`src/rtl/oled_rx_pkg.sv`:
```
`default_nettype none
// ============================================================================
// Module   : oled_rx_pkg
// Brief    : Opcode constants, decoder state encoding and reset defaults for
//            the OLED SPI receiver.
// Revision : 1.0
// ============================================================================
package oled_rx_pkg;

   typedef enum logic [0:0] {
      CMD   = 1'b0,
      PARAM = 1'b1
   } state_t;

   localparam logic [7:0] c_op_disp_off   = 8'hAE;
   localparam logic [7:0] c_op_disp_on    = 8'hAF;
   localparam logic [7:0] c_op_normal     = 8'hA6;
   localparam logic [7:0] c_op_invert     = 8'hA7;
   localparam logic [7:0] c_op_contrast   = 8'h81;
   localparam logic [7:0] c_op_chg_pump   = 8'h8D;
   localparam logic [7:0] c_op_mux_ratio  = 8'hA8;
   localparam logic [7:0] c_op_clk_div    = 8'hD5;
   localparam logic [7:0] c_op_precharge  = 8'hD9;
   localparam logic [7:0] c_op_com_pins   = 8'hDA;
   localparam logic [7:0] c_op_vcomh      = 8'hDB;
   localparam logic [7:0] c_op_addr_mode  = 8'h20;

   localparam logic [7:0] c_def_contrast  = 8'h7F;

endpackage
`default_nettype wire

```
`src/rtl/spi_byte_rx.sv`:
```
`default_nettype none
// ============================================================================
// Module   : spi_byte_rx
// Brief    : Synchronizes the SPI pins into CLK, detects SCLK rising edges and
//            assembles bytes MSB first; flags frames cut short by CS.
// Revision : 1.0
// ============================================================================
module spi_byte_rx #(
   parameter int SYNC_STAGES = 2
) (
   input  logic       CLK,
   input  logic       RST,
   input  logic       CS,
   input  logic       SDIN,
   input  logic       SCLK,
   input  logic       DC,
   output logic [7:0] rx_byte,
   output logic       rx_dc,
   output logic       byte_valid,
   output logic       frame_err
);

   logic [SYNC_STAGES-1:0] r_cs_sync;
   logic [SYNC_STAGES-1:0] r_sclk_sync;
   logic [SYNC_STAGES-1:0] r_sdin_sync;
   logic [SYNC_STAGES-1:0] r_dc_sync;
   logic                   r_sclk_prev;
   logic [7:0]             r_shift;
   logic [2:0]             r_cnt;
   logic                   r_frame_err;

   logic w_cs;
   logic w_sclk;
   logic w_sdin;
   logic w_dc;
   logic w_edge;

   // Idle levels (CS and SCLK high) keep a reset from looking like activity.
   always_ff @(posedge CLK or posedge RST) begin
      if (RST) begin
         r_cs_sync   <= '1;
         r_sclk_sync <= '1;
         r_sdin_sync <= '0;
         r_dc_sync   <= '0;
      end else begin
         r_cs_sync[0]   <= CS;
         r_sclk_sync[0] <= SCLK;
         r_sdin_sync[0] <= SDIN;
         r_dc_sync[0]   <= DC;
         for (int i = 1; i < SYNC_STAGES; i++) begin
            r_cs_sync[i]   <= r_cs_sync[i-1];
            r_sclk_sync[i] <= r_sclk_sync[i-1];
            r_sdin_sync[i] <= r_sdin_sync[i-1];
            r_dc_sync[i]   <= r_dc_sync[i-1];
         end
      end
   end

   assign w_cs   = r_cs_sync[SYNC_STAGES-1];
   assign w_sclk = r_sclk_sync[SYNC_STAGES-1];
   assign w_sdin = r_sdin_sync[SYNC_STAGES-1];
   assign w_dc   = r_dc_sync[SYNC_STAGES-1];

   assign w_edge     = w_sclk && !r_sclk_prev && !w_cs;
   assign rx_byte    = {r_shift[6:0], w_sdin};
   assign rx_dc      = w_dc;
   assign byte_valid = w_edge && (r_cnt == 3'd7);
   assign frame_err  = r_frame_err;

   always_ff @(posedge CLK or posedge RST) begin
      if (RST) begin
         r_sclk_prev <= 1'b1;
         r_shift     <= '0;
         r_cnt       <= '0;
         r_frame_err <= 1'b0;
      end else begin
         r_sclk_prev <= w_sclk;
         r_frame_err <= 1'b0;
         if (w_cs) begin
            r_shift     <= '0;
            r_cnt       <= '0;
            r_frame_err <= (r_cnt != 3'd0);
         end else if (w_edge) begin
            // Counter wraps 7 -> 0 as the completed byte is handed out.
            r_shift <= {r_shift[6:0], w_sdin};
            r_cnt   <= r_cnt + 3'd1;
         end
      end
   end

endmodule
`default_nettype wire

```
`src/rtl/oled_spi_rx.sv`:
```
`default_nettype none
// ============================================================================
// Module   : oled_spi_rx
// Brief    : OLED display-side SPI model: decodes commands, tracks panel state
//            and writes data bytes to a page-addressed framebuffer.
// Revision : 1.0
// ============================================================================
module oled_spi_rx
   import oled_rx_pkg::*;
#(
   parameter int NUM_PAGES   = 4,
   parameter int NUM_COLS    = 128,
   parameter int SYNC_STAGES = 2,
   localparam int AW = (NUM_PAGES * NUM_COLS > 1) ? $clog2(NUM_PAGES * NUM_COLS) : 1
) (
   input  logic          CLK,
   input  logic          RST,
   input  logic          CS,
   input  logic          SDIN,
   input  logic          SCLK,
   input  logic          DC,
   output logic          fb_we,
   output logic [AW-1:0] fb_addr,
   output logic [7:0]    fb_wdata,
   output logic          disp_on,
   output logic [7:0]    contrast,
   output logic          chg_pump,
   output logic          invert,
   output logic          cmd_valid,
   output logic [7:0]    cmd_byte,
   output logic          frame_err
);

   localparam int         CW         = (NUM_COLS > 1) ? $clog2(NUM_COLS) : 1;
   localparam int         PW         = (NUM_PAGES > 1) ? $clog2(NUM_PAGES) : 1;
   localparam logic [7:0] c_col_mask = 8'((1 << CW) - 1);

   logic [7:0] w_rx_byte;
   logic       w_rx_dc;
   logic       w_byte_valid;

   spi_byte_rx #(
      .SYNC_STAGES (SYNC_STAGES)
   ) u_byte_rx (
      .CLK        (CLK),
      .RST        (RST),
      .CS         (CS),
      .SDIN       (SDIN),
      .SCLK       (SCLK),
      .DC         (DC),
      .rx_byte    (w_rx_byte),
      .rx_dc      (w_rx_dc),
      .byte_valid (w_byte_valid),
      .frame_err  (frame_err)
   );

   state_t        r_state,    w_state;
   logic [7:0]    r_opcode,   w_opcode;
   logic [PW-1:0] r_page,     w_page;
   logic [CW-1:0] r_col,      w_col;
   logic          r_disp_on,  w_disp_on;
   logic          r_invert,   w_invert;
   logic          r_chg_pump, w_chg_pump;
   logic [7:0]    r_contrast, w_contrast;

   logic          r_fb_we;
   logic [AW-1:0] r_fb_addr;
   logic [7:0]    r_fb_wdata;
   logic          r_cmd_valid;
   logic [7:0]    r_cmd_byte;

   logic [7:0]    w_col8;
   logic [7:0]    w_col_lo;
   logic [7:0]    w_col_hi;
   logic [CW-1:0] w_col_inc;
   logic [AW-1:0] w_addr;

   function automatic logic [CW-1:0] col_wrap(input logic [7:0] v);
      return CW'(int'(v) % NUM_COLS);
   endfunction

   assign w_col8    = 8'(r_col);
   assign w_col_lo  = {w_col8[7:4], w_rx_byte[3:0]};
   assign w_col_hi  = {w_rx_byte[3:0], w_col8[3:0]} & c_col_mask;
   assign w_col_inc = (r_col == CW'(NUM_COLS - 1)) ? '0 : r_col + 1'b1;
   assign w_addr    = AW'(int'(r_page) * NUM_COLS + int'(r_col));

   always_comb begin
      w_state    = r_state;
      w_opcode   = r_opcode;
      w_page     = r_page;
      w_col      = r_col;
      w_disp_on  = r_disp_on;
      w_invert   = r_invert;
      w_chg_pump = r_chg_pump;
      w_contrast = r_contrast;
      if (w_byte_valid) begin
         if (w_rx_dc) begin
            // Data never moves the decoder; a pending parameter stays pending.
            w_col = w_col_inc;
         end else begin
            case (r_state)
               CMD: begin
                  if (w_rx_byte[7:4] == 4'h0) begin
                     w_col = col_wrap(w_col_lo);
                  end else if (w_rx_byte[7:4] == 4'h1) begin
                     w_col = col_wrap(w_col_hi);
                  end else if (w_rx_byte[7:3] == 5'b10110) begin
                     w_page = PW'(int'(w_rx_byte[2:0]) % NUM_PAGES);
                  end else begin
                     case (w_rx_byte)
                        c_op_disp_off: w_disp_on = 1'b0;
                        c_op_disp_on:  w_disp_on = 1'b1;
                        c_op_normal:   w_invert  = 1'b0;
                        c_op_invert:   w_invert  = 1'b1;
                        c_op_contrast, c_op_chg_pump, c_op_mux_ratio,
                        c_op_clk_div, c_op_precharge, c_op_com_pins,
                        c_op_vcomh, c_op_addr_mode: begin
                           w_opcode = w_rx_byte;
                           w_state  = PARAM;
                        end
                        default: ;
                     endcase
                  end
               end
               PARAM: begin
                  if (r_opcode == c_op_contrast) begin
                     w_contrast = w_rx_byte;
                  end else if (r_opcode == c_op_chg_pump) begin
                     w_chg_pump = w_rx_byte[2];
                  end
                  w_state = CMD;
               end
               default: w_state = CMD;
            endcase
         end
      end
   end

   always_ff @(posedge CLK or posedge RST) begin
      if (RST) begin
         r_state     <= CMD;
         r_opcode    <= '0;
         r_page      <= '0;
         r_col       <= '0;
         r_disp_on   <= 1'b0;
         r_invert    <= 1'b0;
         r_chg_pump  <= 1'b0;
         r_contrast  <= c_def_contrast;
         r_fb_we     <= 1'b0;
         r_fb_addr   <= '0;
         r_fb_wdata  <= '0;
         r_cmd_valid <= 1'b0;
         r_cmd_byte  <= '0;
      end else begin
         r_state     <= w_state;
         r_opcode    <= w_opcode;
         r_page      <= w_page;
         r_col       <= w_col;
         r_disp_on   <= w_disp_on;
         r_invert    <= w_invert;
         r_chg_pump  <= w_chg_pump;
         r_contrast  <= w_contrast;
         r_fb_we     <= w_byte_valid && w_rx_dc;
         r_cmd_valid <= w_byte_valid && !w_rx_dc;
         if (w_byte_valid && w_rx_dc) begin
            r_fb_addr  <= w_addr;
            r_fb_wdata <= w_rx_byte;
         end
         if (w_byte_valid && !w_rx_dc) begin
            r_cmd_byte <= w_rx_byte;
         end
      end
   end

   assign fb_we     = r_fb_we;
   assign fb_addr   = r_fb_addr;
   assign fb_wdata  = r_fb_wdata;
   assign disp_on   = r_disp_on;
   assign contrast  = r_contrast;
   assign chg_pump  = r_chg_pump;
   assign invert    = r_invert;
   assign cmd_valid = r_cmd_valid;
   assign cmd_byte  = r_cmd_byte;

endmodule
`default_nettype wire

```
`config.mk`:
```
export PLATFORM = asap7
export DESIGN_NAME = oled_spi_rx
export DESIGN_NICKNAME = d
export VERILOG_FILES = /design/src/rtl/oled_rx_pkg.sv /design/src/rtl/spi_byte_rx.sv /design/src/rtl/oled_spi_rx.sv
export SDC_FILE = /design/constraint.sdc
export NUM_CORES = 1
export LEC_CHECK = 0
export ABC_CLOCK_PERIOD_IN_PS = 335
export CAP_MARGIN = 0
export CORE_MARGIN = 1
export CORE_UTILIZATION = 63
export CORNER = BC
export CTS_CLUSTER_DIAMETER = 25
export DETAILED_ROUTE_END_ITERATION = 10
export DONT_BUFFER_PORTS = 1
export GPL_TIMING_DRIVEN = 0
export HOLD_SLACK_MARGIN = 12.0
export PLACE_DENSITY = 0.88
export SLEW_MARGIN = 5
export SYNTH_ARGS = -nofsm -noshare
export SYNTH_HDL_FRONTEND = slang
export SYNTH_HIERARCHICAL = 1
export SYNTH_MINIMUM_KEEP_SIZE = 0
export SYNTH_SLANG_ARGS = --single-unit
```
`constraint.sdc`:
```
# times in ps, capacitances in fF
create_clock -name CLK -period 335 [get_ports CLK]
set_input_delay 50.25 -clock CLK [delete_from_list [all_inputs] [get_ports CLK]]
set_output_delay 50.25 -clock CLK [all_outputs]
set_load 5 [all_outputs]
```
# == After elaboration in Yosys (flattened, before gate mapping) ==
# Index checks and enable logic that the tools add are counted.
# word_totals
wordCells,93
out_inout_bits,39
register_bits,76
in_bits,6
# classes
n_mux,17
addsub,3
n_bitwise,6
n_reduce_logical,25
n_eq_ne,20
# ops
operator,count
8-bit equality test (second input constant),13
7-bit two-way mux,7
7-bit AND reduction,3
2-bit nonzero test,5
9-bit by 7-bit adder with 9-bit output,1
8-bit by 6-bit equality test with 1-bit output (second input constant),1
4-bit AND reduction,2
8-bit OR reduction,1
7-bit by 1-bit adder with 7-bit output (second input constant),1
7-bit equality test (second input constant),1
3-bit two-way mux,2
1-bit inverter,6
1-bit one-hot mux with 2 select lines,3
6-bit AND reduction,1
5-bit equality test (second input constant),1
1-bit logical AND,5
1-bit two-way mux,5
5-bit AND reduction,1
4-bit by 1-bit equality test with 1-bit output (second input constant),1
4-bit logical NOT,1
2-bit by 1-bit != test with 1-bit output (second input constant),2
3-bit by 1-bit adder with 3-bit output (second input constant),1
3-bit equality test (second input constant),1
1-bit logical NOT,3
other kinds (3),3

# == Logic depth before layout (Yosys ltp) ==
# Gate-level depths: netlist of run 1.
# depth
depth_word,7
mapped_depth,12
depth_no_buf,8

# == Cells and area by module ==
# The synthesis of run 1 kept the hierarchy.
# modules_own_cells
mod,n_inst,cells_each,area_per_inst_um2,seq_area_each_um2
oled_spi_rx,1,305,43.361,21.228
spi_byte_rx,1,72,12.131,7.582

# == Worst setup path before layout of run 1 ==
# Ideal clock, no wire load.
# synth_timing
path_kind,register to register
start,register u_byte_rx.r_sclk_sync[1]
end,register r_contrast[0] (netlist: contrast[0])
path_buffers,4
stages_incl_launch_ff,13
t_required_ps,320.3
t_arrival_ps,254.6
setup_ps,14.7
path_slack_ps,65.8
period_less_slack_ps,269.2
cell_sequence,DFFASRHQNx1 > BUFx6f > INVx8 > AND2x4 > AND5x2 > BUFx6f > INVx2 > OR5x1 > OR5x1 > BUFx6f > BUFx12f > NAND2x1 > OA21x2
# synth_via
elab_chain_cells,4
# synth_rtl
item,line,text
from (decl),spi_byte_rx.sv:24,logic [SYNC_STAGES-1:0] r_sclk_sync;
"from (signal, indexed assignment)",spi_byte_rx.sv:52,r_sclk_sync[i] <= r_sclk_sync[i-1];
1-bit logical AND (2 in series),spi_byte_rx.sv:64,assign w_edge = w_sclk && !r_sclk_prev && !w_cs;
1-bit logical AND,spi_byte_rx.sv:67,assign byte_valid = w_edge && (r_cnt == 3'd7);
via w_byte_valid,oled_spi_rx.sv:40,logic w_byte_valid;
4-bit AND reduction (no source line),-,
to (signal assigned),oled_spi_rx.sv:149,r_contrast <= c_def_contrast;
to (signal assigned),oled_spi_rx.sv:163,r_contrast <= w_contrast;
to (decl),oled_spi_rx.sv:64,"logic [7:0] r_contrast, w_contrast;"
# The timed path passes the listed nets, and every way through them passes these cells.
# A chain may end at the register's enable or synchronous reset.

# == Final worst setup path of run 1 ==
# Same ends and word-level chain as after synthesis.

==> impl_metrics.env, run 1 <==
export IMPL_outcome="completed"
export IMPL_vdd_ir_drop_worst_mv=3.19
export IMPL_routedWlPerCell_um=1.79
export IMPL_path_cells="BUFx6f, INVx8, AND2x4, AND5x2, BUFx6f, INVx2, OR5x1, OR5x1, BUFx6f, BUFx12f, NAND2x1, OA21x2"
export IMPL_cts_tree="done"
export IMPL_grtUsageTotal_pct=9.75
export IMPL_fin_crit_ps=291
export IMPL_crit_type="flop to flop"
export IMPL_area_delta_synth_final_pct=14.6
export IMPL_skew_ps=3.85
export IMPL_rows=34
export IMPL_dpl_cell_area_um2=61.0
export IMPL_portBuffers=0
export IMPL_pwr_share_seq_pct=41.4
export IMPL_clockRootBuffer="BUFx2"
export IMPL_finalCritPeriodShare_pct=86.8
export IMPL_synth_area_um2=55.5
export IMPL_setup_viol_count_final=0
export IMPL_postCtsHoldBufs=13
export IMPL_antenna_cells=0
export IMPL_nets=482
export IMPL_die_area_um2=130
export IMPL_h_tree_depth=3
export IMPL_die_x_um=11.4
export IMPL_postLayoutCellArea_um2=63.6
export IMPL_internal_power_w=0.000338
export IMPL_path_delay_family="simple AND/OR/NAND/NOR gates"
export IMPL_cts_setup_buffers=0
export IMPL_ys_types=34
export IMPL_p_switching_w=0.000157
export IMPL_slew_headroom_pct=59.6
export IMPL_vias_per_cell=6.74
export IMPL_dp_hpwl_um=706
export IMPL_drive_gt1_share_pct=28.8
export IMPL_clk_latency_ps=46
export IMPL_dr_wl_m3_um=521
export IMPL_switching_share_pct=31.7
export IMPL_synth_area_leaders="DFFASRHQNx1 (52%), OA21x2 (9.2%), INVx1 (6.5%), NAND2x1 (5.7%), AO21x1 (3.0%)"
export IMPL_ioPinCount=45
export IMPL_yosysWarnings=33
export IMPL_hold_viol=0
export IMPL_max_slew_worst_pin_slew_ps=129
export IMPL_cts_sinks=76
export IMPL_wl_m4_um=102
export IMPL_n_fill_cell=421
export IMPL_synth_top_area_share_pct=51.9
export IMPL_core_area_um2=85.8
export IMPL_highest_layer="M5"
export IMPL_critical_path_max_fanout=10
export IMPL_p_comb_share_pct=13.1
export IMPL_power_leakage_nw=32.4
export IMPL_overflow=0
export IMPL_grt_pass1_vias=3386
export IMPL_drtIter0Drc=123
export IMPL_maxCapViolCount=0
export IMPL_cts_buffers=9
export IMPL_critical_path_arrival_ps=323
export IMPL_clock_path_buffers=2
export IMPL_synth_top_area_cell="DFFASRHQNx1"
export IMPL_worst_path_buf_inv=6
export IMPL_p_clk_share_pct=45.5
export IMPL_syn_avg_cell_area_um2=0.147
export IMPL_worstSetupStartpointType="flop"
export IMPL_start_util_pct=64.7
export IMPL_vias=3685
export IMPL_grt_pass1_wl_um=1590
export IMPL_wl_um=979
export IMPL_cp_common_cell="BUFx6f"
export IMPL_worstPathRequired_ps=368
export IMPL_clkTransAtPathRegs_ps=27
export IMPL_cts_resized=0
export IMPL_drt_m2_wl_um=318
export IMPL_ys_seq_area_share_pct=51.9
export IMPL_cp_slowest_stage_delay_ps=45
export IMPL_syn_inst=377
export IMPL_synth_flop_cell="DFFASRHQNx1"
export IMPL_first_pass_iters=3
export IMPL_rsz0062_at_grt="no"
export IMPL_grt_max_degree=34
export IMPL_cp_end_kind="flop"
export IMPL_ys_ff_latch=76
export IMPL_synth_top_cells_by_count="INVx1 (82), DFFASRHQNx1 (76), OA21x2 (50)"
export IMPL_die_y_um=11.4
export IMPL_slew_viol_final=0
export IMPL_power_density_nw_per_um2=7780
export IMPL_hold_class="input pin to asynchronous set/reset pin"
export IMPL_drc_errors=0
export IMPL_place_congestion=0.553
export IMPL_async_reset_ff_share_pct=100
export IMPL_finalSetupTns_ps=0
export IMPL_ant_nets=0
export IMPL_timing_fmax_mhz=3440
export IMPL_yosysMostFrequentCell="INVx1"
export IMPL_crit_slowest_cell="DFFASRHQNx1"
==> final timing paths <==
| kind | startpoint | endpoint | slack (ps) | depth (start not counted) |
|---|---|---|---|---|
| worst max-delay path | u_byte_rx/r_sclk_sync[1] | contrast[0] | 44 | 12 |
| worst min register to register | u_byte_rx/r_sdin_sync[0] | u_byte_rx/r_sdin_sync[1] | 31 | 1 |
| min in group CLK | CS | u_byte_rx/r_cs_sync[0] | 24 | 3 |
| worst max register to register | u_byte_rx/r_sclk_sync[1] | contrast[0] | 44 | 12 |
| max in group asynchronous | RST | contrast[5] | 248 | 3 |
| worst min-delay path | RST | r_col[5] | 16 | 2 |
==> per-stage QoR <==
| stage | total power (W) | hold slack (ps) | util (%) | instances | setup slack [ps] |
|---|---|---|---|---|---|
| floorplan | 0.000264 | 30.8 | - | 451 | 65.8 |
| global route | 0.000505 | 14.7 | 74.2 | 547 | 39.3 |
| CTS | 0.000492 | 17.8 | 74.2 | 547 | 48.4 |
| global placement | 0.000269 | 31.1 | 70.8 | 519 | 56.0 |
| detailed placement | 0.000272 | 31.9 | 71.2 | 520 | 53.3 |
| finish | 0.000495 | 16.3 | 74.2 | 547 | 44.3 |
==> sequential cells by signal, summed over array words and instances, names as in the netlist, 2 cells and up <==
| name | count |
|---|---|
| r_page | 2 |
| u_byte_rx/r_shift | 7 |
| r_col | 7 |
| cmd_byte | 8 |
| fb_addr | 9 |
| contrast | 8 |
| fb_wdata | 8 |
| u_byte_rx/r_cs_sync | 2 |
| u_byte_rx/r_dc_sync | 2 |
| r_opcode | 8 |
| u_byte_rx/r_sdin_sync | 2 |
| u_byte_rx/r_sclk_sync | 2 |
| u_byte_rx/r_cnt | 3 |
==> cell type report <==
class,instances,area [um^2],share of cell area [%]
buffer,23,2.43,3.83
clock buffer,14,1.60,2.52
inverter,86,3.92,6.17
multi-input combinational,190,20.3,31.8
sequential,76,28.8,45.3
tap,68,1.98,3.12
tie,76,3.32,5.23
timing repair buffer,14,1.27,1.99
==> per-layer routing <==
metal	vias to the layer above	global-route usage [%]
M7	-	0
M6	0	0
M5	0	3.05
M4	40	2.40
M3	261	21.0
M2	2047	21.3
M1	1337	-
==> cell families (layout without fill, tap and decap cells) <==
logic type / count (synthesis) / after routing / share of synthesized area, %
buffers and inverters: 109 / 137 / 11.4
AOI/OAI and AO/OA: 100 / 100 / 20.8
and+or+nand+nor: 88 / 88 / 15.2
DFF: 76 / 76 / 51.9
other: 2 / 76 / 0.158
xor gates and xnor gates: 2 / 2 / 0.578
==> cell usage in the layout, fill, tap and decap left out, types with 5 or more instances in the layout <==
| cell | count |
|---|---|
| INVx1 | 81 |
| DFFASRHQNx1 | 76 |
| TIEHIx1 | 76 |
| OA21x2 | 50 |
| NAND2x1 | 36 |
| BUFx2 | 34 |
| AO21x1 | 19 |
| OR3x1 | 13 |
| OA211x2 | 8 |
| OR5x1 | 7 |
| AO211x2 | 7 |
| AND3x1 | 7 |
| BUFx6f | 6 |
| NOR2x1 | 5 |
| OR2x2 | 5 |
| AO32x1 | 5 |
==> worst register-to-register path, stage by stage, from the launching register on <==
cell and delay, ps:
DFFASRHQNx1 45, BUFx6f 20, INVx8 8, AND2x4 18, AND5x2 31, BUFx6f 15
INVx2 8, OR5x1 35, OR5x1 37, BUFx6f 18, BUFx12f 17, NAND2x1 9
OA21x2 17
==> power groups by stage <==
stage | registers [W] | logic [W] | clock network, W
2_1_floorplan | 0.000211 | 0.0000531 | 0
3_3_place_gp | 0.000211 | 0.0000580 | 0
3_5_place_dp | 0.000211 | 0.0000605 | 0
4_1_cts | 0.000205 | 0.0000639 | 0.000224
5_1_grt | 0.000205 | 0.0000678 | 0.000233
6_report | 0.000205 | 0.0000650 | 0.000225
Power figures use the tool's default switching activity.
==> run 2, diff against run 1 <==
Settings changed: ABC_AREA set to 1.
==> run 2 against run 1 <==
- synthesized cell count is 6.6% higher
- wire length is 3.1% lower
- non-clock buffer count is 4 lower
- largest cell class unchanged
- largest power group unchanged
==> impl_metrics.env, run 2 <==
export IMPL_cts_resized=0
export IMPL_highest_layer="M5"
export IMPL_wl_um=949
export IMPL_synth_area_um2=57.6
export IMPL_postCtsHoldBufs=15
export IMPL_crit_type="flop to flop"
export IMPL_ys_types=30
export IMPL_die_y_um=11.6
export IMPL_ant_nets=0
export IMPL_clock_path_buffers=2
export IMPL_antenna_cells=0
export IMPL_synth_top_cells_by_count="INVx1 (81), DFFASRHQNx1 (76), NOR2x1 (49)"
export IMPL_fin_crit_ps=256
export IMPL_timing_fmax_mhz=3910
export IMPL_drtIter0Drc=99
export IMPL_first_pass_iters=4
export IMPL_maxCapViolCount=0
export IMPL_async_reset_ff_share_pct=100
export IMPL_nets=509
export IMPL_routedWlPerCell_um=1.64
export IMPL_cts_buffers=9
export IMPL_layout_common_cells="INVx1 (80), DFFASRHQNx1 (76), TIEHIx1 (76)"
export IMPL_finalCritPeriodShare_pct=76.3
export IMPL_path_cells="BUFx12f, NAND3x2, NOR2x2, BUFx2, AND2x2, INVx1, BUFx2, AO21x1"
export IMPL_dp_hpwl_um=691
export IMPL_die_area_um2=134
export IMPL_core_area_um2=89.8
export IMPL_final_cells=578
export IMPL_syn_avg_cell_area_um2=0.143
export IMPL_cts_sinks=76
export IMPL_synth_top_area_cell="DFFASRHQNx1"
export IMPL_grt_max_degree=36
export IMPL_rsz0062_at_grt="no"
export IMPL_cp_end_kind="flop"
export IMPL_wl_m4_um=87
export IMPL_drt_m2_wl_um=329
export IMPL_hold_viol=0
export IMPL_dr_wl_m3_um=506
export IMPL_dp_cells=547
export IMPL_vias_per_cell=6.21
export IMPL_place_congestion=0.586
export IMPL_critical_path_max_fanout=10
export IMPL_clk_latency_ps=50
export IMPL_worstPathRequired_ps=370
export IMPL_crit_slowest_cell="DFFASRHQNx1"
export IMPL_cp_common_cell="BUFx2"
export IMPL_drc_errors=0
export IMPL_hold_class="input pin to asynchronous set/reset pin"
export IMPL_grtUsageTotal_pct=9.05
export IMPL_slew_headroom_pct=58.8
export IMPL_yosysWarnings=33
export IMPL_power_leakage_nw=31.4
export IMPL_ys_ff_latch=76
export IMPL_drive_gt1_share_pct=17.9
export IMPL_cts_setup_buffers=0
export IMPL_portBuffers=0
export IMPL_synth_top_area_share_pct=50.0
export IMPL_syn_inst=402
export IMPL_largest_reg_flops=9
export IMPL_ioPinCount=45
export IMPL_grt_pass1_wl_um=1590
export IMPL_critical_path_arrival_ps=291
export IMPL_synth_flop_cell="DFFASRHQNx1"
export IMPL_clkTransAtPathRegs_ps=31
export IMPL_start_util_pct=64.1
export IMPL_skew_ps=6.13
export IMPL_h_tree_depth=3
export IMPL_slew_viol_final=0
export IMPL_clockRootBuffer="BUFx2"
export IMPL_rr_worst_depth=8
export IMPL_vias=3591
export IMPL_vdd_ir_drop_worst_mv=2.40
export IMPL_rows=35
export IMPL_grt_pass1_vias=3319
export IMPL_worstSetupStartpointType="flop"
export IMPL_hold_ws_ps=15.8
export IMPL_area_delta_synth_final_pct=14.5
export IMPL_die_x_um=11.6
export IMPL_finalSetupTns_ps=0
export IMPL_setup_viol_count_final=0
export IMPL_overflow=0
export IMPL_mostFrequentLayoutCell="INVx1"
export IMPL_cts_tree="done"
export IMPL_ys_seq_area_share_pct=50.0
export IMPL_cp_slowest_stage_delay_ps=53
export IMPL_outcome="completed"
export IMPL_yosysMostFrequentCell="INVx1"
export IMPL_max_slew_worst_pin_slew_ps=132
export IMPL_power_density_nw_per_um2=6820
export IMPL_synth_area_leaders="DFFASRHQNx1 (50%), NOR2x1 (7.4%), INVx1 (6.2%), OAI21x1 (4.5%), AO21x1 (4.3%)"
-- run 2: changes by cell type in the layout (fill, tap and decap cells not counted), sizes merged, moves of 6 or more --
cell / previous run / this run
AND2: 5 / 11
NOR2: 5 / 53
OA211: 8 / 0
OA21: 50 / 5
BUF: 51 / 43
OAI21: 1 / 22
OR3: 13 / 0
AO211: 7 / 0
AOI21: 4 / 16
AND3: 7 / 24
INV: 86 / 95
AO21: 19 / 28
OAI22: 0 / 9
OR5: 7 / 0
-- run 2: per-stage QoR --
step / total power [W] / area (um^2) / setup WS (ps) / utilization (%)
after floorplan: 0.000241 / 60.8 / 107 / -
after global placement: 0.000243 / 62.9 / 92.5 / 70.0
after detailed placement: 0.000245 / 63.2 / 87.4 / 70.4
after CTS: 0.000448 / 65.9 / 80.5 / 73.4
after global routing: 0.000461 / 65.9 / 68.1 / 73.4
final: 0.000450 / 65.9 / 79.4 / 73.4
-- run 2: where the power goes --
| part | total, W | switching [W] | internal, W |
|---|---|---|---|
| clock | 0.000206 | 0.000136 | 0.0000703 |
| combinational | 0.0000437 | 0.0000311 | 0.0000126 |
| sequential | 0.000200 | 0.00000251 | 0.000197 |
| total | 0.000450 | 0.000170 | 0.000280 |
-- run 2: final timing paths --
path	startpoint	slack (ps)	end
max	u_byte_rx/r_cs_sync[1]	79	fb_wdata[2]
min	RST	16	u_byte_rx/r_dc_sync[0]
max reg2reg	u_byte_rx/r_cs_sync[1]	79	fb_wdata[2]
min reg2reg	u_byte_rx/r_dc_sync[0]	32	u_byte_rx/r_dc_sync[1]
max in group asynchronous	RST	235	contrast[6]
min in group CLK	SCLK	21	u_byte_rx/r_sclk_sync[0]
-- run 2: logic make-up after synthesis --
family | synth area share (%)
and+or+nand+nor | 22.6
buffers and inverters | 11.0
AOI/OAI and AO/OA | 15.6
DFF | 50.0
xor gates and xnor gates | 0.582
other | 0.152
-- run 2: critical path: cells and delay by family (launching register included) --
kind	cells	cell delay, ps
buffers and inverters	4	99
AND/OR/NAND/NOR	3	66
flip-flops	1	53
AO/OA/AOI/OAI	1	18
-- run 2: cell type report --
class | count | area (um^2)
Buffer | 17 | 2.11
Clock buffer | 10 | 0.889
Clock inverter | 6 | 0.758
Fill cell | 437 | 23.9
Inverter | 90 | 4.23
Multi-Input combinational cell | 217 | 22.4
Sequential cell | 76 | 28.8
Tap cell | 70 | 2.04
Tie cell | 76 | 3.32
Timing Repair Buffer | 16 | 1.41
-- run 2: layer usage --
metal / global-route usage [%] / up-vias
M5: 2.52 / 0
M1: - / 1354
M3: 19.2 / 208
M2: 20.0 / 1990
M7: 0 / -
M4: 2.53 / 39
M6: 0 / 0
